The PDK used here is IHP SG13G2 with a modified .lib file: the timing, capacitance and power values were changed, while the .lef, .gds and wire RC files are unchanged. All results below are for the modified .lib, and differ from what the original PDK gives.

`src/rtl/alu_stream_pipe_if.sv`:
```
// Command/result stream bundle for alu_stream_pipe: valid/ready on both sides
// plus occupancy counts for each FIFO.
interface alu_stream_pipe_if #(
    parameter int DATA_W = 4,
    parameter int DEPTH  = 8
);
    localparam int RES_W = 2 * DATA_W + 1;
    localparam int CMD_W = 2 * DATA_W + 2;
    localparam int CNT_W = $clog2(DEPTH) + 1;

    logic             in_valid;
    logic             in_ready;
    logic [CMD_W-1:0] in_data;
    logic             out_valid;
    logic             out_ready;
    logic [RES_W-1:0] out_data;
    logic             out_err;
    logic [CNT_W-1:0] in_count;
    logic [CNT_W-1:0] out_count;

    modport master (
        output in_valid, in_data, out_ready,
        input  in_ready, out_valid, out_data, out_err, in_count, out_count
    );

    modport slave (
        input  in_valid, in_data, out_ready,
        output in_ready, out_valid, out_data, out_err, in_count, out_count
    );
endinterface

```
`src/rtl/alu_stream_pipe.sv`:
```
// Streaming ALU: command FIFO -> multi-cycle add/sub/mul/div engine -> result FIFO.
// Results leave in command order; divide-by-zero is flagged alongside the result.

module alu_stream_pipe_fifo #(
    parameter int W     = 8,
    parameter int DEPTH = 8
) (
    input  logic                       clk,
    input  logic                       reset,
    input  logic                       push,
    input  logic [W-1:0]               wdata,
    input  logic                       pop,
    output logic [W-1:0]               rdata,
    output logic [$clog2(DEPTH):0]     count,
    output logic                       full,
    output logic                       not_empty
);
    localparam int PTR_W = $clog2(DEPTH);
    localparam int CNT_W = PTR_W + 1;

    logic [W-1:0]     mem [DEPTH];
    logic [PTR_W-1:0] wr_ptr;
    logic [PTR_W-1:0] rd_ptr;
    logic [CNT_W-1:0] count_d;
    logic             push_ok;
    logic             pop_ok;

    // Flags are registered copies of the count, so a same-cycle pop never frees a slot early.
    assign push_ok = push && !full;
    assign pop_ok  = pop && not_empty;
    assign rdata   = mem[rd_ptr];

    // NOTE: give every always_comb output a default first so no path leaves it unassigned (no latch).
    always_comb begin
        count_d = count;
        case ({push_ok, pop_ok})
            2'b10:   count_d = count + CNT_W'(1);
            2'b01:   count_d = count - CNT_W'(1);
            default: count_d = count;
        endcase
    end

    // NOTE: sequential state uses non-blocking assignments so every register samples pre-edge values.
    always_ff @(posedge clk) begin
        if (reset) begin
            wr_ptr    <= '0;
            rd_ptr    <= '0;
            count     <= '0;
            full      <= 1'b0;
            not_empty <= 1'b0;
        end else begin
            if (push_ok) wr_ptr <= wr_ptr + PTR_W'(1);
            if (pop_ok)  rd_ptr <= rd_ptr + PTR_W'(1);
            count     <= count_d;
            full      <= (count_d == CNT_W'(DEPTH));
            not_empty <= (count_d != '0);
        end
    end

    // NOTE: storage is deliberately not reset; stale entries are unreachable once the count is zero.
    always_ff @(posedge clk) begin
        if (push_ok) mem[wr_ptr] <= wdata;
    end
endmodule

module alu_stream_pipe #(
    parameter int DATA_W     = 4,
    parameter int DEPTH      = 8,
    parameter int MUL_CYCLES = 3,
    parameter int DIV_CYCLES = 3
) (
    input  logic              clk,
    input  logic              reset,
    alu_stream_pipe_if.slave  bus
);
    localparam int RES_W   = 2 * DATA_W + 1;
    localparam int CMD_W   = 2 * DATA_W + 2;
    localparam int MAX_CYC = (MUL_CYCLES > DIV_CYCLES) ? MUL_CYCLES : DIV_CYCLES;
    localparam int CYC_W   = $clog2(MAX_CYC) + 1;

    typedef enum logic [1:0] {OP_ADD = 2'd0, OP_SUB = 2'd1, OP_MUL = 2'd2, OP_DIV = 2'd3} op_t;
    typedef enum logic {IDLE = 1'b0, BUSY = 1'b1} state_t;

    logic [CMD_W-1:0] cmd_data;
    logic             cmd_full;
    logic             cmd_not_empty;
    logic             cmd_pop;

    logic [RES_W:0]   res_rdata;
    logic             res_full;
    logic             res_not_empty;
    logic             res_push;
    logic [RES_W-1:0] res_val;
    logic             res_err;

    state_t           state_q;
    state_t           state_d;
    logic [CYC_W-1:0] cnt_q;
    logic [CYC_W-1:0] cnt_d;
    logic [CYC_W-1:0] cnt_load;
    logic [DATA_W-1:0] a_q;
    logic [DATA_W-1:0] b_q;
    op_t               op_q;

    alu_stream_pipe_fifo #(.W(CMD_W), .DEPTH(DEPTH)) cmd_fifo (
        .clk       (clk),
        .reset     (reset),
        .push      (bus.in_valid),
        .wdata     (bus.in_data),
        .pop       (cmd_pop),
        .rdata     (cmd_data),
        .count     (bus.in_count),
        .full      (cmd_full),
        .not_empty (cmd_not_empty)
    );

    alu_stream_pipe_fifo #(.W(RES_W + 1), .DEPTH(DEPTH)) res_fifo (
        .clk       (clk),
        .reset     (reset),
        .push      (res_push),
        .wdata     ({res_err, res_val}),
        .pop       (bus.out_ready),
        .rdata     (res_rdata),
        .count     (bus.out_count),
        .full      (res_full),
        .not_empty (res_not_empty)
    );

    assign bus.in_ready  = !cmd_full;
    assign bus.out_valid = res_not_empty;
    // Head is masked while empty so the port reads zero after reset rather than stale storage.
    assign bus.out_data  = res_not_empty ? res_rdata[RES_W-1:0] : '0;
    assign bus.out_err   = res_not_empty & res_rdata[RES_W];

    // FSM state register.
    always_ff @(posedge clk) begin
        if (reset) begin
            state_q <= IDLE;
            cnt_q   <= '0;
        end else begin
            state_q <= state_d;
            cnt_q   <= cnt_d;
        end
    end

    always_ff @(posedge clk) begin
        if (cmd_pop) {op_q, b_q, a_q} <= cmd_data;
    end

    // FSM outputs: a result leaves only when the registered full flag says there is room.
    always_comb begin
        res_push = (state_q == BUSY) && (cnt_q == '0) && !res_full;
        cmd_pop  = cmd_not_empty && ((state_q == IDLE) || res_push);
        case (op_t'(cmd_data[CMD_W-1 -: 2]))
            OP_MUL:  cnt_load = CYC_W'(MUL_CYCLES - 1);
            OP_DIV:  cnt_load = CYC_W'(DIV_CYCLES - 1);
            default: cnt_load = '0;
        endcase
    end

    // FSM next state: popping reloads the counter even on the cycle a result is pushed.
    always_comb begin
        state_d = state_q;
        cnt_d   = cnt_q;
        if (cmd_pop) begin
            state_d = BUSY;
            cnt_d   = cnt_load;
        end else if (res_push) begin
            state_d = IDLE;
        end else if ((state_q == BUSY) && (cnt_q != '0)) begin
            cnt_d = cnt_q - CYC_W'(1);
        end
    end

    // The operands are held for the whole BUSY period, so the arithmetic is a plain multicycle path.
    always_comb begin
        res_val = '0;
        res_err = 1'b0;
        case (op_q)
            OP_ADD: res_val = RES_W'(a_q) + RES_W'(b_q);
            OP_SUB: res_val = RES_W'(a_q) - RES_W'(b_q);
            OP_MUL: res_val = RES_W'(a_q) * RES_W'(b_q);
            OP_DIV: begin
                if (b_q == '0) begin
                    res_val = '1;
                    res_err = 1'b1;
                end else begin
                    res_val = RES_W'(a_q / b_q);
                end
            end
            default: res_val = '0;
        endcase
    end
endmodule
```
`src/flat_wrapper.sv`:
```
// flat-port wrapper written by rule: the top's interface ports become plain ports
module alu_stream_pipe_flat 
#(
    parameter int DATA_W     = 4,
    parameter int DEPTH      = 8,
    parameter int MUL_CYCLES = 3,
    parameter int DIV_CYCLES = 3
)
  (clk, reset, bus_in_valid, bus_in_data, bus_out_ready, bus_in_ready, bus_out_valid, bus_out_data, bus_out_err, bus_in_count, bus_out_count);
  alu_stream_pipe_if #(.DATA_W(DATA_W), .DEPTH(DEPTH)) bus_i ();
  input  logic clk;
  input  logic reset;
  input wire logic [$bits(bus_i.in_valid)-1:0] bus_in_valid;
  input wire logic [$bits(bus_i.in_data)-1:0] bus_in_data;
  input wire logic [$bits(bus_i.out_ready)-1:0] bus_out_ready;
  output wire logic [$bits(bus_i.in_ready)-1:0] bus_in_ready;
  output wire logic [$bits(bus_i.out_valid)-1:0] bus_out_valid;
  output wire logic [$bits(bus_i.out_data)-1:0] bus_out_data;
  output wire logic [$bits(bus_i.out_err)-1:0] bus_out_err;
  output wire logic [$bits(bus_i.in_count)-1:0] bus_in_count;
  output wire logic [$bits(bus_i.out_count)-1:0] bus_out_count;
  assign bus_i.in_valid = bus_in_valid;
  assign bus_i.in_data = bus_in_data;
  assign bus_i.out_ready = bus_out_ready;
  assign bus_in_ready = bus_i.in_ready;
  assign bus_out_valid = bus_i.out_valid;
  assign bus_out_data = bus_i.out_data;
  assign bus_out_err = bus_i.out_err;
  assign bus_in_count = bus_i.in_count;
  assign bus_out_count = bus_i.out_count;
  alu_stream_pipe #(.DATA_W(DATA_W), .DEPTH(DEPTH), .MUL_CYCLES(MUL_CYCLES), .DIV_CYCLES(DIV_CYCLES)) u_core (.clk(clk), .reset(reset), .bus(bus_i));
endmodule
```
`config.mk`:
```
export PLATFORM = ihp-sg13g2
export DESIGN_NAME = alu_stream_pipe_flat
export DESIGN_NICKNAME = d
export VERILOG_FILES = /design/src/rtl/alu_stream_pipe_if.sv /design/src/rtl/alu_stream_pipe.sv /design/src/flat_wrapper.sv
export SDC_FILE = /design/constraint.sdc
export NUM_CORES = 1
export LEC_CHECK = 0
export ABC_AREA = 1
export ABC_CLOCK_PERIOD_IN_PS = 2800
export CAP_MARGIN = 0
export CELL_PAD_IN_SITES_DETAIL_PLACEMENT = 0
export CELL_PAD_IN_SITES_GLOBAL_PLACEMENT = 2
export CORE_MARGIN = 17
export CORE_UTILIZATION = 35
export CTS_CLUSTER_DIAMETER = 50
export CTS_CLUSTER_SIZE = 7
export DETAILED_ROUTE_END_ITERATION = 8
export DONT_BUFFER_PORTS = 1
export HOLD_SLACK_MARGIN = 0.1
export LIB_FILES = /design/modified/sg13g2_stdcell_typ_1p20V_25C.lib
export PLACE_DENSITY_LB_ADDON = 0.1
export SLEW_MARGIN = 20
export SYNTH_ARGS = -nofsm -noshare
export SYNTH_HDL_FRONTEND = slang
export SYNTH_SLANG_ARGS = --single-unit
export TNS_END_PERCENT = 5
```
`constraint.sdc`:
```
create_clock -name clk -period 2.8 [get_ports clk]
set_input_delay 0.28 -clock clk [delete_from_list [all_inputs] [get_ports clk]]
set_output_delay 0.28 -clock clk [all_outputs]
set_load 0.01 [all_outputs]
```
`ihp-sg13g2_excerpts/config.mk`:
```
# From ihp-sg13g2/config.mk (excerpt)
# A value set with ?= is a default, which the design's own settings replace.
export DONT_USE_CELLS += \
sg13g2_lgcp_1 \
sg13g2_sighold \
sg13g2_slgcp_1 \
sg13g2_dfrbp_2
export IO_PLACER_V ?= Metal2
export IO_PLACER_H ?= Metal3
export CORE_MARGIN ?= 17.5
export PLACE_DENSITY ?= 0.65
export MIN_ROUTING_LAYER    ?= Metal2
export MAX_ROUTING_LAYER    ?= Metal5
```
`ihp-sg13g2_excerpts/tech.lef`:
```
# From ihp-sg13g2/lef/sg13g2_tech.lef (excerpt)
LAYER Metal1
  TYPE ROUTING ;
  DIRECTION HORIZONTAL ;
  PITCH 0.42 ;
  WIDTH 0.16 ;
END Metal1
LAYER Metal2
  TYPE ROUTING ;
  DIRECTION VERTICAL ;
  PITCH 0.48 ;
  WIDTH 0.20 ;
END Metal2
LAYER Metal3
  TYPE ROUTING ;
  DIRECTION HORIZONTAL ;
  PITCH 0.42 ;
  WIDTH 0.20 ;
END Metal3
LAYER Metal4
  TYPE ROUTING ;
  DIRECTION VERTICAL ;
  PITCH 0.48 ;
  WIDTH 0.20 ;
END Metal4
LAYER Metal5
  TYPE ROUTING ;
  DIRECTION HORIZONTAL ;
  PITCH 0.42 ;
  WIDTH 0.20 ;
END Metal5
# From ihp-sg13g2/lef/sg13g2_stdcell.lef (excerpt)
SITE CoreSite
  CLASS CORE ;
  SIZE 0.48 BY 3.78 ;
END CoreSite
```
`ihp-sg13g2_excerpts/setRC.tcl`:
```
# From ihp-sg13g2/setRC.tcl (excerpt)
# kohm/um and pF/um, for estimates until the routed wires are extracted.
set_layer_rc -layer Metal2 -resistance 2.53519E-03 -capacitance 1.69121E-04
set_layer_rc -layer Metal3 -resistance 1.54329E-03 -capacitance 1.82832E-04
set_layer_rc -layer Metal4 -resistance 6.31424E-04 -capacitance 1.66454E-04
set_layer_rc -layer Metal5 -resistance 6.84051E-04 -capacitance 8.57431E-05
set_wire_rc -signal -resistance 2.07259E-03 -capacitance 1.73072E-04
set_wire_rc -clock -resistance 2.48603E-03 -capacitance 1.44812E-04
```
`ihp-sg13g2_excerpts/modified/cells.lib`:
```
/* modified .lib (not the original values) */
/* An excerpt, not the whole library; the values are the modified ones that the flow read. It holds,
   for a selection of cell families, the type with the most total area after synthesis of run 1. It
   also covers part of the worst setup path after synthesis of run 1. Delay tables are given for
   some arcs of that path, cut to the rows and columns near its slews and loads. Of an arc's
   conditions, only those that set its delay on the path are kept. The other tables are samples, cut
   to their first index points. Other cells, attributes and tables are omitted. */
/* /design/modified/sg13g2_stdcell_typ_1p20V_25C.lib (modified) */
library (sg13g2_stdcell_typ_1p20V_25C) {
  delay_model : table_lookup;
  capacitive_load_unit (1,pf);
  leakage_power_unit : "1pW";
  time_unit : "1ns";
  voltage_unit : "1V";
  nom_voltage : 1.2;
  power_lut_template (POWER_7x7ds1) {
    variable_1 : input_transition_time;
    variable_2 : total_output_net_capacitance;
  }
  lu_table_template (TIMING_DELAY_7x7ds1) {
    variable_1 : input_net_transition;
    variable_2 : total_output_net_capacitance;
  }
  power_lut_template (passive_POWER_7x1ds1) {
    variable_1 : input_transition_time;
  }
  cell (sg13g2_a21oi_1) {
    area : 9.072;
    cell_leakage_power : 65.2519;
    pin (Y) {
      direction : "output";
      function : "!((A1*A2)+B1)";
    }
    pin (A1) {
      direction : "input";
      capacitance : 0.00220016;
    }
    pin (A2) {
      direction : "input";
      capacitance : 0.00222613;
    }
    pin (B1) {
      direction : "input";
      capacitance : 0.00210115;
    }
  }
  cell (sg13g2_a21oi_2) {
    area : 14.5152;
    pin (Y) {
      direction : "output";
      function : "!((A1*A2)+B1)";
      timing () {
        related_pin : "B1";
        timing_sense : negative_unate;
        timing_type : combinational;
        when : "(A1 * !A2)";
        cell_fall (TIMING_DELAY_7x7ds1) {
          index_1 ("0.0186, 0.0966, 0.174");
          index_2 ("0.001, 0.0468");
          values ( \
            "0.0322654, 0.118995", \
            "0.0635345, 0.193181", \
            "0.0801682, 0.248555" \
          );
        }
      }
    }
    pin (A1) {
      direction : "input";
      capacitance : 0.00424352;
    }
    pin (A2) {
      direction : "input";
      capacitance : 0.0044386;
    }
    pin (B1) {
      direction : "input";
      capacitance : 0.00411728;
    }
  }
  cell (sg13g2_and2_1) {
    area : 9.072;
    cell_leakage_power : 169.26;
    pin (X) {
      direction : "output";
      function : "(A*B)";
      timing () {
        related_pin : "A";
        timing_sense : positive_unate;
        timing_type : combinational;
        cell_fall (TIMING_DELAY_7x7ds1) {
          index_1 ("0.0186, 0.0966");
          index_2 ("0.001, 0.0234");
          values ( \
            "0.0580719, 0.115667", \
            "0.0926356, 0.151666" \
          );
        }
      }
    }
    pin (A) {
      direction : "input";
      capacitance : 0.00223745;
    }
    pin (B) {
      direction : "input";
      capacitance : 0.00223179;
    }
  }
  cell (sg13g2_buf_1) {
    area : 7.2576;
    cell_leakage_power : 132.38;
    pin (X) {
      direction : "output";
      function : "A";
    }
    pin (A) {
      direction : "input";
      capacitance : 0.00160701;
    }
  }
  cell (sg13g2_buf_16) {
    area : 45.36;
    pin (X) {
      direction : "output";
      function : "A";
      timing () {
        related_pin : "A";
        timing_sense : positive_unate;
        timing_type : combinational;
        cell_rise (TIMING_DELAY_7x7ds1) {
          index_1 ("0.0186, 0.0966, 0.174");
          index_2 ("0.001, 0.3744");
          values ( \
            "0.0615666, 0.142936", \
            "0.102971, 0.185654", \
            "0.129829, 0.214729" \
          );
        }
      }
    }
    pin (A) {
      direction : "input";
      capacitance : 0.0121054;
    }
  }
  cell (sg13g2_dfrbpq_1) {
    area : 48.9888;
    cell_leakage_power : 576.883;
    pin (Q) {
      direction : "output";
      function : "IQ";
      timing () {
        related_pin : "CLK";
        timing_sense : non_unate;
        timing_type : rising_edge;
        cell_rise (TIMING_DELAY_7x7ds1) {
          index_1 ("0.0186, 0.0966");
          index_2 ("0.001, 0.0234");
          values ( \
            "0.178196, 0.252574", \
            "0.221027, 0.29606" \
          );
        }
      }
    }
    pin (CLK) {
      direction : "input";
      capacitance : 0.00213265;
      internal_power () {
        rise_power (passive_POWER_7x1ds1) {
          index_1 ("0.0186, 0.0966, 0.174");
          values ( \
            "0.0122619, 0.0118332, 0.0118625" \
          );
        }
      }
    }
    pin (D) {
      direction : "input";
      capacitance : 0.00109311;
    }
    pin (RESET_B) {
      direction : "input";
      capacitance : 0.00391673;
    }
    ff (IQ,IQN) {
      clear : "RESET_B'";
      clocked_on : "CLK";
      next_state : "D";
    }
  }
  cell (sg13g2_inv_1) {
    area : 5.4432;
    cell_leakage_power : 69.9336;
    pin (Y) {
      direction : "output";
      function : "!(A)";
      timing () {
        related_pin : "A";
        timing_sense : negative_unate;
        timing_type : combinational;
        cell_rise (TIMING_DELAY_7x7ds1) {
          index_1 ("0.0186, 0.0966");
          index_2 ("0.001, 0.0234, 0.039");
          values ( \
            "0.0234438, 0.0967825, 0.146076", \
            "0.0454101, 0.145212, 0.19647" \
          );
        }
      }
    }
    pin (A) {
      direction : "input";
      capacitance : 0.00209324;
    }
  }
  cell (sg13g2_mux2_1) {
    area : 18.144;
    cell_leakage_power : 167.511;
    pin (X) {
      direction : "output";
      function : "(!S*A0)+(S*A1)";
      timing () {
        related_pin : "A0";
        timing_sense : positive_unate;
        timing_type : combinational;
        cell_rise (TIMING_DELAY_7x7ds1) {
          index_1 ("0.0186, 0.0966, 0.174");
          index_2 ("0.001, 0.0234, 0.039");
          values ( \
            "0.118977, 0.225328, 0.292176", \
            "0.172459, 0.279311, 0.346305", \
            "0.208853, 0.31705, 0.384259" \
          );
        }
      }
    }
    pin (A0) {
      direction : "input";
      capacitance : 0.00211322;
    }
    pin (A1) {
      direction : "input";
      capacitance : 0.0021923;
    }
    pin (S) {
      direction : "input";
      capacitance : 0.00383824;
    }
  }
  cell (sg13g2_nand2_1) {
    area : 7.2576;
    cell_leakage_power : 86.9328;
    pin (Y) {
      direction : "output";
      function : "!(A*B)";
      internal_power () {
        related_pin : "B";
        rise_power (POWER_7x7ds1) {
          index_1 ("0.0186, 0.0966");
          index_2 ("0.001, 0.0234, 0.039");
          values ( \
            "0.00153452, 0.00165058, 0.00163117", \
            "0.00141451, 0.0015435, 0.00154758" \
          );
        }
      }
    }
    pin (A) {
      direction : "input";
      capacitance : 0.00204901;
    }
    pin (B) {
      direction : "input";
      capacitance : 0.00211447;
    }
  }
  cell (sg13g2_nand2_2) {
    area : 10.8864;
    pin (Y) {
      direction : "output";
      function : "!(A*B)";
      timing () {
        related_pin : "A";
        timing_sense : negative_unate;
        timing_type : combinational;
        cell_fall (TIMING_DELAY_7x7ds1) {
          index_1 ("0.0186, 0.0966, 0.174, 0.3294");
          index_2 ("0.001, 0.0468");
          values ( \
            "0.0466351, 0.215858", \
            "0.0817559, 0.285407", \
            "0.101572, 0.345816", \
            "0.128244, 0.440861" \
          );
        }
      }
    }
    pin (A) {
      direction : "input";
      capacitance : 0.00397005;
    }
    pin (B) {
      direction : "input";
      capacitance : 0.00405632;
    }
  }
  cell (sg13g2_nor2_1) {
    area : 7.2576;
    cell_leakage_power : 71.3142;
    pin (Y) {
      direction : "output";
      function : "!(A+B)";
    }
    pin (A) {
      direction : "input";
      capacitance : 0.00276702;
    }
    pin (B) {
      direction : "input";
      capacitance : 0.00265634;
    }
  }
  cell (sg13g2_nor2b_2) {
    area : 12.7008;
    pin (Y) {
      direction : "output";
      function : "!(A+!B_N)";
      timing () {
        related_pin : "A";
        timing_sense : negative_unate;
        timing_type : combinational;
        cell_fall (TIMING_DELAY_7x7ds1) {
          index_1 ("0.0186, 0.0966, 0.174");
          index_2 ("0.001, 0.0468");
          values ( \
            "0.0252658, 0.096027", \
            "0.0495123, 0.154239", \
            "0.0622708, 0.198015" \
          );
        }
      }
    }
    pin (A) {
      direction : "input";
      capacitance : 0.0051612;
    }
    pin (B_N) {
      direction : "input";
      capacitance : 0.00243923;
    }
  }
  cell (sg13g2_o21ai_1) {
    area : 9.072;
    cell_leakage_power : 138.038;
    pin (Y) {
      direction : "output";
      function : "!((A1+A2)*B1)";
      timing () {
        related_pin : "A2";
        timing_sense : negative_unate;
        timing_type : combinational;
        cell_rise (TIMING_DELAY_7x7ds1) {
          index_1 ("0.0186, 0.0966");
          index_2 ("0.001, 0.0234");
          values ( \
            "0.057899, 0.2142", \
            "0.0870184, 0.249472" \
          );
        }
      }
      internal_power () {
        related_pin : "B1";
        rise_power (POWER_7x7ds1) {
          index_1 ("0.0186, 0.0966, 0.174");
          index_2 ("0.001, 0.0234, 0.039");
          values ( \
            "0.00217494, 0.00283448, 0.00282469", \
            "0.00197797, 0.00253137, 0.00258141", \
            "0.0021684, 0.00234559, 0.00252071" \
          );
        }
      }
    }
    pin (A1) {
      direction : "input";
      capacitance : 0.00310183;
    }
    pin (A2) {
      direction : "input";
      capacitance : 0.00307335;
    }
    pin (B1) {
      direction : "input";
      capacitance : 0.00295286;
    }
  }
  cell (sg13g2_tiehi) {
    area : 7.2576;
    cell_leakage_power : 48.1949;
    pin (L_HI) {
      direction : "output";
      function : "1";
    }
  }
  cell (sg13g2_xnor2_1) {
    area : 14.5152;
    cell_leakage_power : 167.5;
    pin (Y) {
      direction : "output";
      function : "!(A^B)";
    }
    pin (A) {
      direction : "input";
      capacitance : 0.00404769;
    }
    pin (B) {
      direction : "input";
      capacitance : 0.00366358;
    }
  }
  cell (sg13g2_xor2_1) {
    area : 14.5152;
    pin (X) {
      direction : "output";
      function : "(A^B)";
      timing () {
        related_pin : "B";
        timing_sense : positive_unate;
        timing_type : combinational;
        when : "!A";
        cell_fall (TIMING_DELAY_7x7ds1) {
          index_1 ("0.0186, 0.0966");
          index_2 ("0.001, 0.0234");
          values ( \
            "0.0801549, 0.140457", \
            "0.111056, 0.172789" \
          );
        }
      }
    }
    pin (A) {
      direction : "input";
      capacitance : 0.00413659;
    }
    pin (B) {
      direction : "input";
      capacitance : 0.00369764;
    }
  }
}
```
The following results are with the modified .lib, not the original.
# Yosys cells after proc, flatten, opt, wreduce, memory -nomap -nowiden
# Memory sizes are Yosys's and may differ from the RTL's. A register that Yosys moved wholly into a read port is not among the register bits.
# Cells that the tools add are included.
totals:
  ff_bits: 38
  mem_bits_rw: 160
  input_bits: 14
  out_inout_bits: 20
  wordCells: 86
  memories: 2
memory_table:
  columns: ["memory", "depth", "width", "read_ports", "rd_ports_with_merged_regs", "wr", "line", "rtl"]
  rows:
  - ["u_core.cmd_fifo.mem", 8, 10, 1, 1, 1, "alu_stream_pipe.sv:21", "logic [W-1:0] mem [DEPTH];"]
  - ["u_core.res_fifo.mem", 8, 10, 1, 1, 1, "alu_stream_pipe.sv:21", null]
classes:
  n_addsub: 11
  n_mul: 1
  n_div: 1
  n_eq_ne: 12
  muxes: 21
  n_bitwise: 2
  n_reduce_logical: 21
op_table:
  columns: ["op", "n"]
  rows:
  - ["case mux 9 bit (4 select lines)", 1]
  - ["2-to-1 mux 3 bit", 7]
  - ["2-to-1 mux 9 bit", 2]
  - ["case mux 4 bit (2 select lines)", 2]
  - ["adder 3 x 1 -> 3 bit (second input constant)", 4]
  - ["== test 2 bit (second input constant)", 6]
  - ["divider 4 x 4 -> 9 bit", 1]
  - ["adder 4 x 1 -> 4 bit (second input constant)", 2]
  - ["== test 4 bit (second input constant)", 2]
  - ["logical AND 1 bit", 8]
  - ["multiplier 4 x 4 -> 8 bit", 1]
  - ["2-to-1 mux 1 bit", 8]
  - ["nonzero test 4 bit", 2]
  - ["subtractor 4 x 1 -> 4 bit (second input constant)", 2]
  - ["== test 2 x 1 -> 1 bit (second input constant)", 3]
  - ["adder 4 x 4 -> 5 bit", 1]
  - ["subtractor 4 x 4 -> 5 bit", 1]
  - ["logical NOT 4 bit", 1]
  - ["nonzero test 2 bit", 2]
  - ["logical NOT 3 bit", 1]
  - ["nonzero test 3 bit", 1]
  - ["subtractor 3 x 1 -> 3 bit (second input constant)", 1]
  - ["logical NOT 1 bit", 2]
  - ["logical NOT 2 bit", 1]
  - ["other kinds (7)", 7]

# Longest topological paths before layout
# Gate-level depths: netlist of run 1.
logic_depth:
  ltp_word: 9
  depth_mapped: 20
  mapped_depth_nobuf: 18

# By module
# Synthesis of run 1 repeated with hierarchy kept, for this count alone.
unflattened:
  cells_unflattened: 1279
  hier_area_um2: 19221.6
by_module_without_submodules:
  columns: ["mod", "instances", "cells_each", "area_per_inst_um2", "seq_area_each_um2"]
  rows:
  - ["alu_stream_pipe_fifo", 2, 515, 8190.2, 4653.9]
  - ["alu_stream_pipe", 1, 249, 2841.2, 685.8]

# Worst setup path after synthesis of run 1
# OpenSTA, ideal clock, no wires.
synth_path:
  path_type: "reg-to-reg"
  from: "register u_core.b_q[2]"
  to: "memory u_core.res_fifo.mem[1][7] (netlist name)"
  setup_ns: 0.148
  arrival_time_ns: 1.880
  required_ns: 2.652
  slack_ns: 0.773
  path_stages_with_launch: 19
  n_path_buf: 1
  synth_period_minus_slack_ns: 2.027
  cell_sequence: "dfrbpq_1 buf_16 nand2_2 xnor2_1 xnor2_1 xnor2_1 xor2_1 xor2_1 nand2_2 nand2_2 and2_1 nor2b_2 nor2b_2 nor2_2 nor2b_2 o21ai_1 nand2_2 nor2_2 a21oi_2"
synth_via:
  elab_chain_cells: 3
  word_cells_on_any_way: 6
  cone_classes: "add/sub: 1; mul: 1; div: 1; mux: 2; reduce/logical: 1"
synth_rtl:
  columns: ["element", "line", "rtl"]
  rows:
  - ["from (decl)", "alu_stream_pipe.sv:102", "logic [DATA_W-1:0] b_q;"]
  - ["from (signal assigned)", "alu_stream_pipe.sv:147", "if (cmd_pop) {op_q, b_q, a_q} <= cmd_data;"]
  - ["divider 4 x 4 -> 9 bit or logical NOT 4 bit (tied branches)", "alu_stream_pipe.sv:188, alu_stream_pipe.sv:184", null]
  - ["2-to-1 mux 9 bit", "alu_stream_pipe.sv:184", "if (b_q == '0) begin"]
  - ["case mux 9 bit (4 select lines) *", "alu_stream_pipe.sv:179", "case (op_q)"]
  - ["to (decl)", "alu_stream_pipe.sv:21", null]
# Every way passes the cells marked *; elsewhere a longest branch is shown, timed or not.

# Worst setup path after layout of run 1
layout_path:
  from: "register u_core.b_q[1]"
  to: "memory u_core.res_fifo.mem[0][0] (netlist name)"
layout_via:
  elab_chain_cells: 3
  word_cells_on_any_way: 4
  cone_classes: "div: 1; mux: 2; reduce/logical: 1"
layout_rtl:
  columns: ["element", "line"]
  rows:
  - ["divider 4 x 4 -> 9 bit or logical NOT 4 bit (tied branches)", "alu_stream_pipe.sv:188, alu_stream_pipe.sv:184"]
  - ["2-to-1 mux 9 bit *", "alu_stream_pipe.sv:184"]
  - ["case mux 9 bit (4 select lines) *", "alu_stream_pipe.sv:179"]
# Marks and branches as above.

# Use of the excerpt's cells after synthesis of run 1
synth_cells_by_type:
  columns: ["cell_type", "n", "area_um2"]
  rows:
  - ["dfrbpq_1", 204, 9993.7]
  - ["o21ai_1", 252, 2286.1]
  - ["nand2_1", 187, 1357.2]
  - ["nor2_1", 114, 827.4]
  - ["inv_1", 122, 664.1]
  - ["a21oi_1", 73, 662.3]
  - ["buf_1", 64, 464.5]
  - ["xnor2_1", 23, 333.8]
  - ["mux2_1", 12, 217.7]
  - ["xor2_1", 10, 145.2]
  - ["and2_1", 12, 108.9]
  - ["a21oi_2", 7, 101.6]
  - ["nor2b_2", 8, 101.6]
  - ["buf_16", 2, 90.7]
  - ["nand2_2", 8, 87.1]
  - ["tiehi", 1, 7.3]
  - ["types not in the excerpt (17)", 158, 1870.1]
  - ["all cells", 1257, 19319.2]

# Cell delays on the worst setup path before layout of run 1
# OpenSTA, ideal clock, no wires.
synth_launch:
  path_type: "reg-to-reg"
  launch_clk_at_ns: 0.0000
synth_path_arcs:
  columns: ["cell_type", "arc", "edges", "input_slew_ns", "output_load_pF", "arc_delay_ns", "out_arrival_ns"]
  rows:
  - ["dfrbpq_1", "CLK->Q", "rise->rise", 0.0000, 0.0123, 0.2054, 0.2054]
  - ["buf_16", "A->X", "rise->rise", 0.0690, 0.0346, 0.0957, 0.3012]
  - ["nand2_2", "A->Y", "rise->fall", 0.0274, 0.0040, 0.0620, 0.3632]
  - ["xnor2_1", "A->Y", "fall->fall", 0.0446, 0.0066, 0.1060, 0.4692]
  - ["xnor2_1", "B->Y", "fall->fall", 0.0598, 0.0062, 0.1094, 0.5786]
  - ["xnor2_1", "B->Y", "fall->fall", 0.0614, 0.0058, 0.1082, 0.6867]
  - ["xor2_1", "B->X", "fall->fall", 0.0575, 0.0057, 0.1082, 0.7950]
  - ["xor2_1", "B->X", "fall->fall", 0.0639, 0.0068, 0.1139, 0.9089]
  - ["nand2_2", "A->Y", "fall->rise", 0.0684, 0.0061, 0.0696, 0.9785]
  - ["nand2_2", "A->Y", "rise->fall", 0.0545, 0.0059, 0.0825, 1.0610]
  - ["and2_1", "A->X", "fall->fall", 0.0616, 0.0050, 0.0876, 1.1486]
  - ["nor2b_2", "A->Y", "fall->rise", 0.0285, 0.0075, 0.0668, 1.2154]
  - ["nor2b_2", "A->Y", "rise->fall", 0.0637, 0.0101, 0.0573, 1.2727]
  - ["nor2_2", "B->Y", "fall->rise", 0.0430, 0.0053, 0.0648, 1.3375]
  - ["nor2b_2", "A->Y", "rise->fall", 0.0558, 0.0055, 0.0453, 1.3828]
  - ["o21ai_1", "A2->Y", "fall->rise", 0.0344, 0.0085, 0.1168, 1.4996]
  - ["nand2_2", "A->Y", "rise->fall", 0.1216, 0.0298, 0.2244, 1.7240]
  - ["nor2_2", "B->Y", "fall->rise", 0.1876, 0.0042, 0.0984, 1.8224]
  - ["a21oi_2", "B1->Y", "rise->fall", 0.0805, 0.0011, 0.0574, 1.8798]
synth_capture:
  arrival_time_ns: 1.8798
  required_ns: 2.6523
  slack_ns: 0.7725

The following results are with the modified .lib, not the original.
==> run summary, run 1 <==
status - complete, no violations
Tmin final - 2.47 ns
CP Cell Sequence - buf_1, inv_2, nand2_2, o21ai_1, o21ai_1, nor3_2, nor2b_2, xnor2_1, nor2b_2, o21ai_1, nor2_2, nor2_1, o21ai_1, nor2_2, nor2b_2, nor2b_2, nor2b_2, buf_2, o21ai_1
Port Buf Inserts - 0
unique cell type count in the Yosys netlist - 33
post-CTS resize count - 0
max_slew headroom - 0.758
Synth area leader - dfrbpq_1
GRT busiest layer - Metal2
max-fanout violation count - 0
CTS tree - done
First-pass DRT Iterations - 4
CP startpoint - u_core.b_q[1]
tap cells - 0
FF-to-FF Start - u_core.b_q[1]
htree depth - 3
I/O pin total - 34
clk buf depth - 3
Synth area leaders - dfrbpq_1 (52%), o21ai_1 (12%), nand2_1 (7.0%), nor2_1 (4.3%), inv_1 (3.4%)
antenna violations before repair - 0
Post-Syn Instances - 1257
Hold Fails Final Rpt - 0
Req. time, crit path - 2.96 ns
WL/cell - 23.9 um
pwr/cell area - 479 nW/um^2
CP max FO - 8
first-pass GRT wire length - 58500 um
skew final - 0.00811 ns
worst vdd ir - 8.57 mV
Crit. End Element - register
grt Metal2 use - 0.172
DR vias - 8484
DR iter-0 viols - 403
DRC viols - 0
CP Class - register to register
Area growth, synth to finish - 19.1%
Ys Warns - 1
max-cap viol count - 0
critical path's slowest cell - dfrbpq_1
top_reg_cell synth - dfrbpq_1
Final setup viols - 0
Routed Antenna Nets - 0
Lkg Pwr - 1.76 uW
later-pin clock latency in the skew report - 0.31 ns
Final Non-Filler Cells - 1556
share of Yosys cell area claimed by the top area cell type - 0.517
Fin Setup TNS - 0 ns
CTS Root Cell - buf_8
ratio of cells with drive above 1 in the final layout - 0.0848
Starting Density - 0.358
fin nets - 1543
vias in the first global route - 8805
clock-pin slew on the worst setup and hold paths - 0.02 ns
DIE HEIGHT - 269 um
R2R cell count - 19
mean post-synth cell area - 15.4 um^2
#FFs+latches synth - 204
Post-Syn Area - 19300 um^2
Startpoint Class - register
fmax - 405 MHz
Worst Max-Slew Pin Slew - 0.606 ns
CTS Buf Count - 49
GP Congestion - 0.456
total congestion overflow - 0
Die Span X - 269 um
critical path arrival - 2.62 ns
CP max stage delay - 0.24 ns
die area - 72300 um^2
Post-DP HPWL - 28100 um
Hold Crit Class - input port to register
Worst Hold Depth - 3
core area - 54000 um^2
sequential-to-total area share from yosys stat - 0.517
Max Slew Vio Count - 0
Total GRT Usage - 0.0686
hold_sp - reset
Tcrit/Tclk final - 0.881
ant diodes - 0
std cell rows - 61
GR Util Metal3 - 0.109
pin count of the biggest net entering global routing - 14
RSZ-0062 raised after global routing - false
Post-Route WL - 37200 um
GRT Metal4 Usage - 0
average via count per standard cell - 5.45
cell count after placement - 1472
Sink Count - 204
[layer usage]
metal	wire (um)	up-vias	part of all wire
Metal2	20600	3741	0.55
Metal1	-	4669	-
Metal5	0	-	0
Metal4	397	0	0.011
Metal3	16200	74	0.44
[power by group]
| group | switching [uW] | internal [uW] | total, uW |
|---|---|---|---|
| Sequential | 296 | 5530 | 5830 |
| Clock | 888 | 2130 | 3020 |
| Combinational | 1350 | 817 | 2170 |
| Total | 2540 | 8480 | 11000 |
[worst paths after layout]
path	slack, ns	end
worst max-delay path	0.33	u_core.res_fifo.mem[0][0]
worst min-delay path	0.20	u_core.cmd_fifo.count[3]
worst max register to register	0.33	u_core.res_fifo.mem[0][0]
worst min register to register	0.34	u_core.cmd_fifo.mem[5][0]
[repair_timing]
item                                    in CTS  in global routing
hold buffers                                 1                  0
endpoints found under the hold margin       13                  0
endpoints found under the setup margin       0                  8
setup buffers                                0                  3
[synthesized netlist by cell type, types with 2 or more instances]
cell      instances
nand2_1         187
nand3_1           9
a21oi_2           7
xor2_1           10
dfrbpq_1        204
nor2b_2           8
inv_1           122
a22oi_1          14
nand2b_1          7
nor2_2           19
buf_4             9
buf_16            2
nand2_2           8
inv_2             5
nor4_1            3
and2_1           12
buf_1            64
nor4_2            3
inv_4             3
nor3_2            3
nor3_1           39
xnor2_1          23
a221oi_1         10
o21ai_1         252
nand4_1           2
a21oi_1          73
nor2b_1          11
a21o_1            8
nor2_1          114
buf_8            12
mux2_1           12
[cells in the final DEF (no fill, tap or decap), drive strengths merged, types with 12 or more instances in the layout]
master  netlist  final
tiehi         1    204
nor2b        19     19
nor3         42     42
nor2        133    133
mux2         12     12
dfrbpq      204    204
buf          87    162
a21oi        80     80
inv         130    150
and2         12     12
a22oi        14     14
o21ai       252    252
nand2       195    195
xnor2        23     23
[sequential cells by signal, summed over array words and instances (netlist names), 2 cells and up, named ones only]
register / count
u_core.res_fifo.rd_ptr: 3
u_core.cmd_fifo.wr_ptr: 3
u_core.b_q: 4
u_core.a_q: 4
u_core.res_fifo.mem: 80
u_core.cmd_fifo.mem: 80
u_core.op_q: 2
u_core.res_fifo.count: 4
u_core.cnt_q: 3
u_core.res_fifo.wr_ptr: 3
u_core.cmd_fifo.rd_ptr: 3
u_core.cmd_fifo.count: 4
[layout make-up]
type / instances / area, um^2
fill: 3403 / 31000
sequential: 204 / 9990
multi-input combinational: 835 / 7620
clock buffer: 58 / 2260
tie: 204 / 1480
timing repair buffer: 105 / 778
inverter: 130 / 733
clock inverter: 20 / 140
[per-stage QoR]
step                      power (uW)  worst slack, ns   util  cell area [um^2]  hold slack (ns)
after global placement          8050            0.412  0.380             20500            0.330
after detailed placement        8060            0.314  0.380             20500            0.333
after CTS                      11100            0.298  0.425             23000            0.187
after global routing           11600           0.0112  0.426             23000            0.213
after floorplan                 7470            0.773      -             20800            0.314
final                          11000            0.333  0.426             23000            0.201
[critical path: cells and delay by family (launching register included)]
| kind | cells | cell delay [ns] |
|---|---|---|
| AO/OA/AOI/OAI | 5 | 0.61 |
| XOR/XNOR | 1 | 0.12 |
| AND/OR/NAND/NOR | 10 | 0.95 |
| flip-flops | 1 | 0.24 |
| buffers and inverters | 3 | 0.40 |
[logic make-up after synthesis]
logic type,synth area share
buffers and inverters,0.0881
AO/OA/AOI/OAI,0.179
other,0.000376
AND/OR/NAND/NOR,0.179
multiplexers,0.0113
flip-flops,0.517
XOR/XNOR,0.0248
Power figures use the tool's default switching activity.
==> run 2: changes to the inputs <==
--- a/config.mk
+++ b/config.mk
@@ -5,8 +5,7 @@
 export SDC_FILE = /design/constraint.sdc
 export NUM_CORES = 1
 export LEC_CHECK = 0
-export ABC_AREA = 1
-export ABC_CLOCK_PERIOD_IN_PS = 2800
+export ABC_CLOCK_PERIOD_IN_PS = 2850
 export CAP_MARGIN = 0
 export CELL_PAD_IN_SITES_DETAIL_PLACEMENT = 0
 export CELL_PAD_IN_SITES_GLOBAL_PLACEMENT = 2
==> constraint.sdc (replaced) <==
create_clock -name clk -period 2.85 [get_ports clk]
set_input_delay 0.285 -clock clk [delete_from_list [all_inputs] [get_ports clk]]
set_output_delay 0.285 -clock clk [all_outputs]
set_load 0.01 [all_outputs]
The following results are with the modified .lib, not the original.
==> run 2 against run 1 <==
Net effect: die area rose by 2.1%; sequential share of layout area fell by 1.5 points; highest routed layer unchanged; routed wire length fell by 2.0%.
==> run summary, run 2 <==
Post-Route WL - 36500 um
mux share of post-synthesis cell area - 0.188
Finished Cell Area - 23800 um^2
sequential share of power - 0.467
Lkg Pwr - 1.83 uW
Die Span X - 272 um
Internal - 9220 uW
Post-Syn Instances - 1013
routed wl Metal4 - 159 um
clk buf depth - 3
Sink Count - 204
share of Yosys cell area claimed by the top area cell type - 0.505
CP Class - register to register
ratio of cells with drive above 1 in the final layout - 0.0707
Switching Share - 0.233
htree depth - 3
Worst Hold Depth - 1
fin nets - 1266
Hold Path End - u_core.cmd_fifo.mem[1][5]
total congestion overflow - 0
max-cap viol count - 0
vias in the first global route - 8115
DR vias - 7520
sequential-to-total area share from yosys stat - 0.505
FF+latch area - 9990 um^2
#FFs+latches synth - 204
Tmin final - 2.54 ns
antenna violations before repair - 0
main combinational cell family by area after synthesis - multiplexers
WL/cell - 28.3 um
RSZ-0062 raised after global routing - false
area of the multi-input gates - 8520 um^2
CTS tree - done
worst vdd ir - 13.4 mV
most frequent cells in the layout - dfrbpq_1 (204), tiehi (204), mux2_1 (119)
max_slew headroom - 0.746
Req. time, crit path - 3.00 ns
clock-pin slew on the worst setup and hold paths - 0.03 ns
Startpoint Class - register
FILL cells - 3315
FF-to-FF Start - u_core.b_q[2]
Worst Max-Slew Pin Slew - 0.638 ns
XOR/XNOR Fraction of Synth Area - 0.0235
Port Buf Inserts - 0
DRC viols - 0
Post-Syn Area - 19800 um^2
fmax - 393 MHz
DR iter-0 viols - 324
status - complete, no violations
CP max FO - 8
Total GRT Usage - 0.0660
Routed Antenna Nets - 0
CTS Buf Count - 51
pwr/cell area - 505 nW/um^2
biggest regs - u_core.cmd_fifo.mem: 80 flops, u_core.res_fifo.mem: 80 flops
std cell rows - 62
DIE HEIGHT - 272 um
pin count of the biggest net entering global routing - 30
ant diodes - 0
Hold Fails Final Rpt - 0
unique cell type count in the Yosys netlist - 35
first-pass GRT wire length - 56800 um
hold_sp - bus_in_data[5]
post-CTS resize count - 0
later-pin clock latency in the skew report - 0.32 ns
max-fanout violation count - 0
Ys Warns - 1
DR WL Metal3 - 17400 um
top_reg_cell synth - dfrbpq_1
most common cell in the netlist - dfrbpq_1
Comb pwr share - 0.237
Power, Total - 12000 uW
post-synthesis compound-gate area fraction - 0.0811
tap cells - 0
core area - 55600 um^2
Sw Pwr - 2810 uW
commonest cells in the netlist - dfrbpq_1 (204), mux2_1 (119), buf_1 (81)
GP Congestion - 0.468
placed inst area - 20800 um^2
CTS Root Cell - buf_8
Starting Density - 0.356
Crit. End Element - register
I/O pin total - 34
Max Slew Vio Count - 0
die area - 73800 um^2
Metal2 wire length - 18900 um
Hold Crit Class - input port to register
mean post-synth cell area - 19.5 um^2
worst setup margin - 0.306 ns
dpl ws - 0.328 ns
Tcrit/Tclk final - 0.893
Final setup viols - 0
RR Endpoint - u_core.res_fifo.mem[2][0]
skew final - 0.00626 ns
Synth area leaders - dfrbpq_1 (51%), mux2_1 (11%), mux4_1 (7.9%), buf_1 (3.0%), nor2_1 (2.8%)
average via count per standard cell - 5.84
post-synthesis simple-gate area fraction - 0.138
Synth area leader - dfrbpq_1
Worst R2R Setup Slack - 0.31 ns
Area growth, synth to finish - 20.5%
Post-DP HPWL - 26700 um
critical path arrival - 2.69 ns
Fin Setup TNS - 0 ns
Clk pwr share - 0.296
First-pass DRT Iterations - 4
R2R cell count - 9
run 2: layout make-up:
class,count,share of cell area
Inverter,36,0.00822
Timing Repair Buffer,94,0.0296
Multi-Input combinational cell,661,0.357
Sequential cell,204,0.419
Tie cell,204,0.0621
Clock buffer,73,0.120
Clock inverter,15,0.00373
run 2: cell families after synthesis:
logic type	after synthesis
AND/OR/NAND/NOR	310
flip-flops	204
multiplexers	160
AO/OA/AOI/OAI	159
buffers and inverters	147
XOR/XNOR	32
other	1
run 2: layer usage:
layer   GRT usage  vias up  share of wire
Metal1          -     4089              -
Metal2      0.152     3393           0.52
Metal3      0.116       38           0.48
Metal4          0        0         0.0044
Metal5          0        -              0
run 2: how the worst max path moves through the flow:
stage | start | slack [ns] | cells after the start | end
after detailed placement | u_core.b_q[1] | 0.33 | 10 | u_core.res_fifo.mem[1][0]
after CTS | u_core.b_q[1] | 0.29 | 10 | u_core.res_fifo.mem[2][0]
final | u_core.b_q[2] | 0.31 | 9 | u_core.res_fifo.mem[2][0]
after global placement | u_core.b_q[1] | 0.31 | 10 | u_core.res_fifo.mem[1][0]
after floorplan | u_core.b_q[1] | 1.01 | 10 | u_core.res_fifo.mem[0][7]
after global routing | u_core.b_q[1] | 0.06 | 10 | u_core.res_fifo.mem[2][0]
run 2: repair_timing:
action / 4_1_cts / 5_1_grt
setup buffers: 0 / 1
endpoints found under the setup margin: 0 / 2
hold buffers: 1 / 0
endpoints found under the hold margin: 33 / 0
run 2: stage by stage:
step | hold WS [ns] | utilization | std cells
6_report | 0.143 | 0.429 | 1287
5_1_grt | 0.101 | 0.429 | 1287
4_1_cts | 0.117 | 0.428 | 1281
3_5_place_dp | 0.323 | 0.375 | 1192
3_3_place_gp | 0.320 | 0.375 | 1192
2_1_floorplan | 0.303 | - | 1216
run 2: critical path, stage by stage (launching register included):
cell and delay, ns:
dfrbpq_1 0.26, buf_1 0.20, or2_1 0.34, nor4_1 0.14, or4_1 0.33, a221oi_1 0.25
nor2_1 0.12, a221oi_1 0.31, buf_1 0.26, a21oi_1 0.17
run 2: power groups by stage:
stage | Clock [uW] | Combinational, uW | Sequential, uW
floorplan | 0 | 2380 | 5480
global placement | 0 | 2890 | 5670
detailed placement | 0 | 2860 | 5670
CTS | 3610 | 2890 | 5640
global route | 3750 | 3250 | 5700
finish | 3560 | 2850 | 5620
==> run 3: changes to the inputs <==
--- a/config.mk
+++ b/config.mk
@@ -10,7 +10,7 @@
 export CELL_PAD_IN_SITES_DETAIL_PLACEMENT = 0
 export CELL_PAD_IN_SITES_GLOBAL_PLACEMENT = 2
 export CORE_MARGIN = 17
-export CORE_UTILIZATION = 35
+export CORE_UTILIZATION = 38
 export CTS_CLUSTER_DIAMETER = 50
 export CTS_CLUSTER_SIZE = 7
 export DETAILED_ROUTE_END_ITERATION = 8
The following results are with the modified .lib, not the original.
==> run 3 against run 2 <==
Net effect: cell area fell by 2.7%; highest routed layer is now Metal5; first-iteration DRC count fell by 9.3%; flip-flop and latch count did not move; clock-buffer cell count fell by 14; power fell by 5.2%; critical path depth rose by 1; fmax rose by 4.6%; critical path type unchanged; largest power group unchanged; global-route usage rose by 0.13 points; critical endpoint is now u_core.res_fifo.mem[1][5]; non-clock buffer count fell by 9; final cell count fell by 1.7%; sequential share of layout area rose by 1.1 points.
==> run summary, run 3 (synthesis results as in run 2) <==
CTS tree - done
Tcrit/Tclk final - 0.854
max_slew headroom - 0.727
average via count per standard cell - 5.89
fmax - 411 MHz
pwr/cell area - 492 nW/um^2
First-pass DRT Iterations - 4
ant diodes - 0
Switching Share - 0.238
GP Congestion - 0.471
Hold Crit Class - input port to register
Internal - 8700 uW
Fin Setup TNS - 0 ns
Clk pwr share - 0.259
most frequent cells in the layout - dfrbpq_1 (204), tiehi (204), mux2_1 (119)
sequential share of power - 0.493
Post-DP HPWL - 25600 um
post-CTS resize count - 0
die area - 68700 um^2
Startpoint Class - register
WL/cell - 27.4 um
critical path arrival - 2.56 ns
first-pass GRT wire length - 54200 um
Hold Fails Final Rpt - 0
vias in the first global route - 8048
core area - 50700 um^2
Port Buf Inserts - 0
worst setup margin - 0.417 ns
dpl ws - 0.423 ns
CP max FO - 8
Req. time, crit path - 2.97 ns
Worst Max-Slew Pin Slew - 0.684 ns
Final setup viols - 0
max-fanout violation count - 0
Die Span X - 262 um
Max Slew Vio Count - 0
DR vias - 7448
CTS Root Cell - buf_8
I/O pin total - 34
RSZ-0062 raised after global routing - false
clk buf depth - 3
Starting Density - 0.390
later-pin clock latency in the skew report - 0.31 ns
max-cap viol count - 0
clock-pin slew on the worst setup and hold paths - 0.02 ns
DRC viols - 0
pin count of the biggest net entering global routing - 30
Power, Total - 11400 uW
Area growth, synth to finish - 17.3%
Crit. End Element - register
CTS Buf Count - 49
std cell rows - 59
total congestion overflow - 0
worst vdd ir - 7.72 mV
Post-Route WL - 34700 um
status - complete, no violations
DIE HEIGHT - 262 um
CP Class - register to register
ratio of cells with drive above 1 in the final layout - 0.0625
DR iter-0 viols - 294
Lkg Pwr - 1.60 uW
Comb pwr share - 0.248
Sink Count - 204
biggest regs - u_core.cmd_fifo.mem: 80 flops, u_core.res_fifo.mem: 80 flops
Total GRT Usage - 0.0673
htree depth - 3
Tmin final - 2.43 ns
skew final - 0.0160 ns
fin nets - 1255
antenna violations before repair - 0
Routed Antenna Nets - 0
tap cells - 0
Sw Pwr - 2710 uW
==> run 3: path summary, 6_finish.rpt <==
| check | start | cells past startpoint | slack [ns] | end |
|---|---|---|---|---|
| hold / removal | bus_in_data[2] | 1 | 0.15 | u_core.cmd_fifo.mem[7][2] |
| hold reg to reg | u_core.res_fifo.mem[3][9] | 2 | 0.33 | u_core.res_fifo.mem[3][9] |
| setup / recovery | u_core.b_q[1] | 10 | 0.42 | u_core.res_fifo.mem[1][5] |
| setup reg to reg | u_core.b_q[1] | 10 | 0.42 | u_core.res_fifo.mem[1][5] |
==> run 3: final cells by class <==
cell class,count,area (um^2)
timing repair buffer,85,639
fill,2964,27500
multi-input combinational,661,8520
clock inverter,16,114
inverter,36,196
clock buffer,59,2260
sequential,204,9990
tie,204,1480
==> run 3: repair_timing <==
item                                   4_1_cts  5_1_grt
endpoints found under the hold margin       33        0
hold buffers                                 1        0
setup buffers                                0        0
==> run 3: per-layer routing <==
metal   part of all wire  vias to the layer above  GRT usage  routed length (um)
Metal3              0.48                       64      0.120               16800
Metal5           0.00029                        -          0                  10
Metal1                 -                     4043          -                   -
Metal2              0.51                     3339      0.151               17600
Metal4            0.0086                        2   0.000313                 300
==> run 3: power by group through the flow <==
stage	registers, uW	logic [uW]	clock network (uW)
after global routing	5700	3200	3140
after CTS	5640	2860	3010
final	5620	2830	2950
after detailed placement	5670	2830	0
after floorplan	5480	2380	0
after global placement	5660	2870	0
==> run 3: stage by stage <==
stage | instance area, um^2 | hold slack [ns] | instances | util
after CTS | 23200 | 0.125 | 1260 | 0.457
after floorplan | 21300 | 0.303 | 1216 | -
final | 23200 | 0.152 | 1265 | 0.457
after detailed placement | 20800 | 0.325 | 1184 | 0.409
after global placement | 20800 | 0.320 | 1184 | 0.409
after global routing | 23200 | 0.101 | 1265 | 0.457
==> run 3: critical path, cell delays in order, from the launching register on <==
cell,delay [ns]
dfrbpq_1,0.26
buf_1,0.20
buf_1,0.19
inv_1,0.14
a21oi_1,0.15
o21ai_1,0.10
a221oi_1,0.33
or2_1,0.39
buf_1,0.24
nor2_1,0.11
a22oi_1,0.16
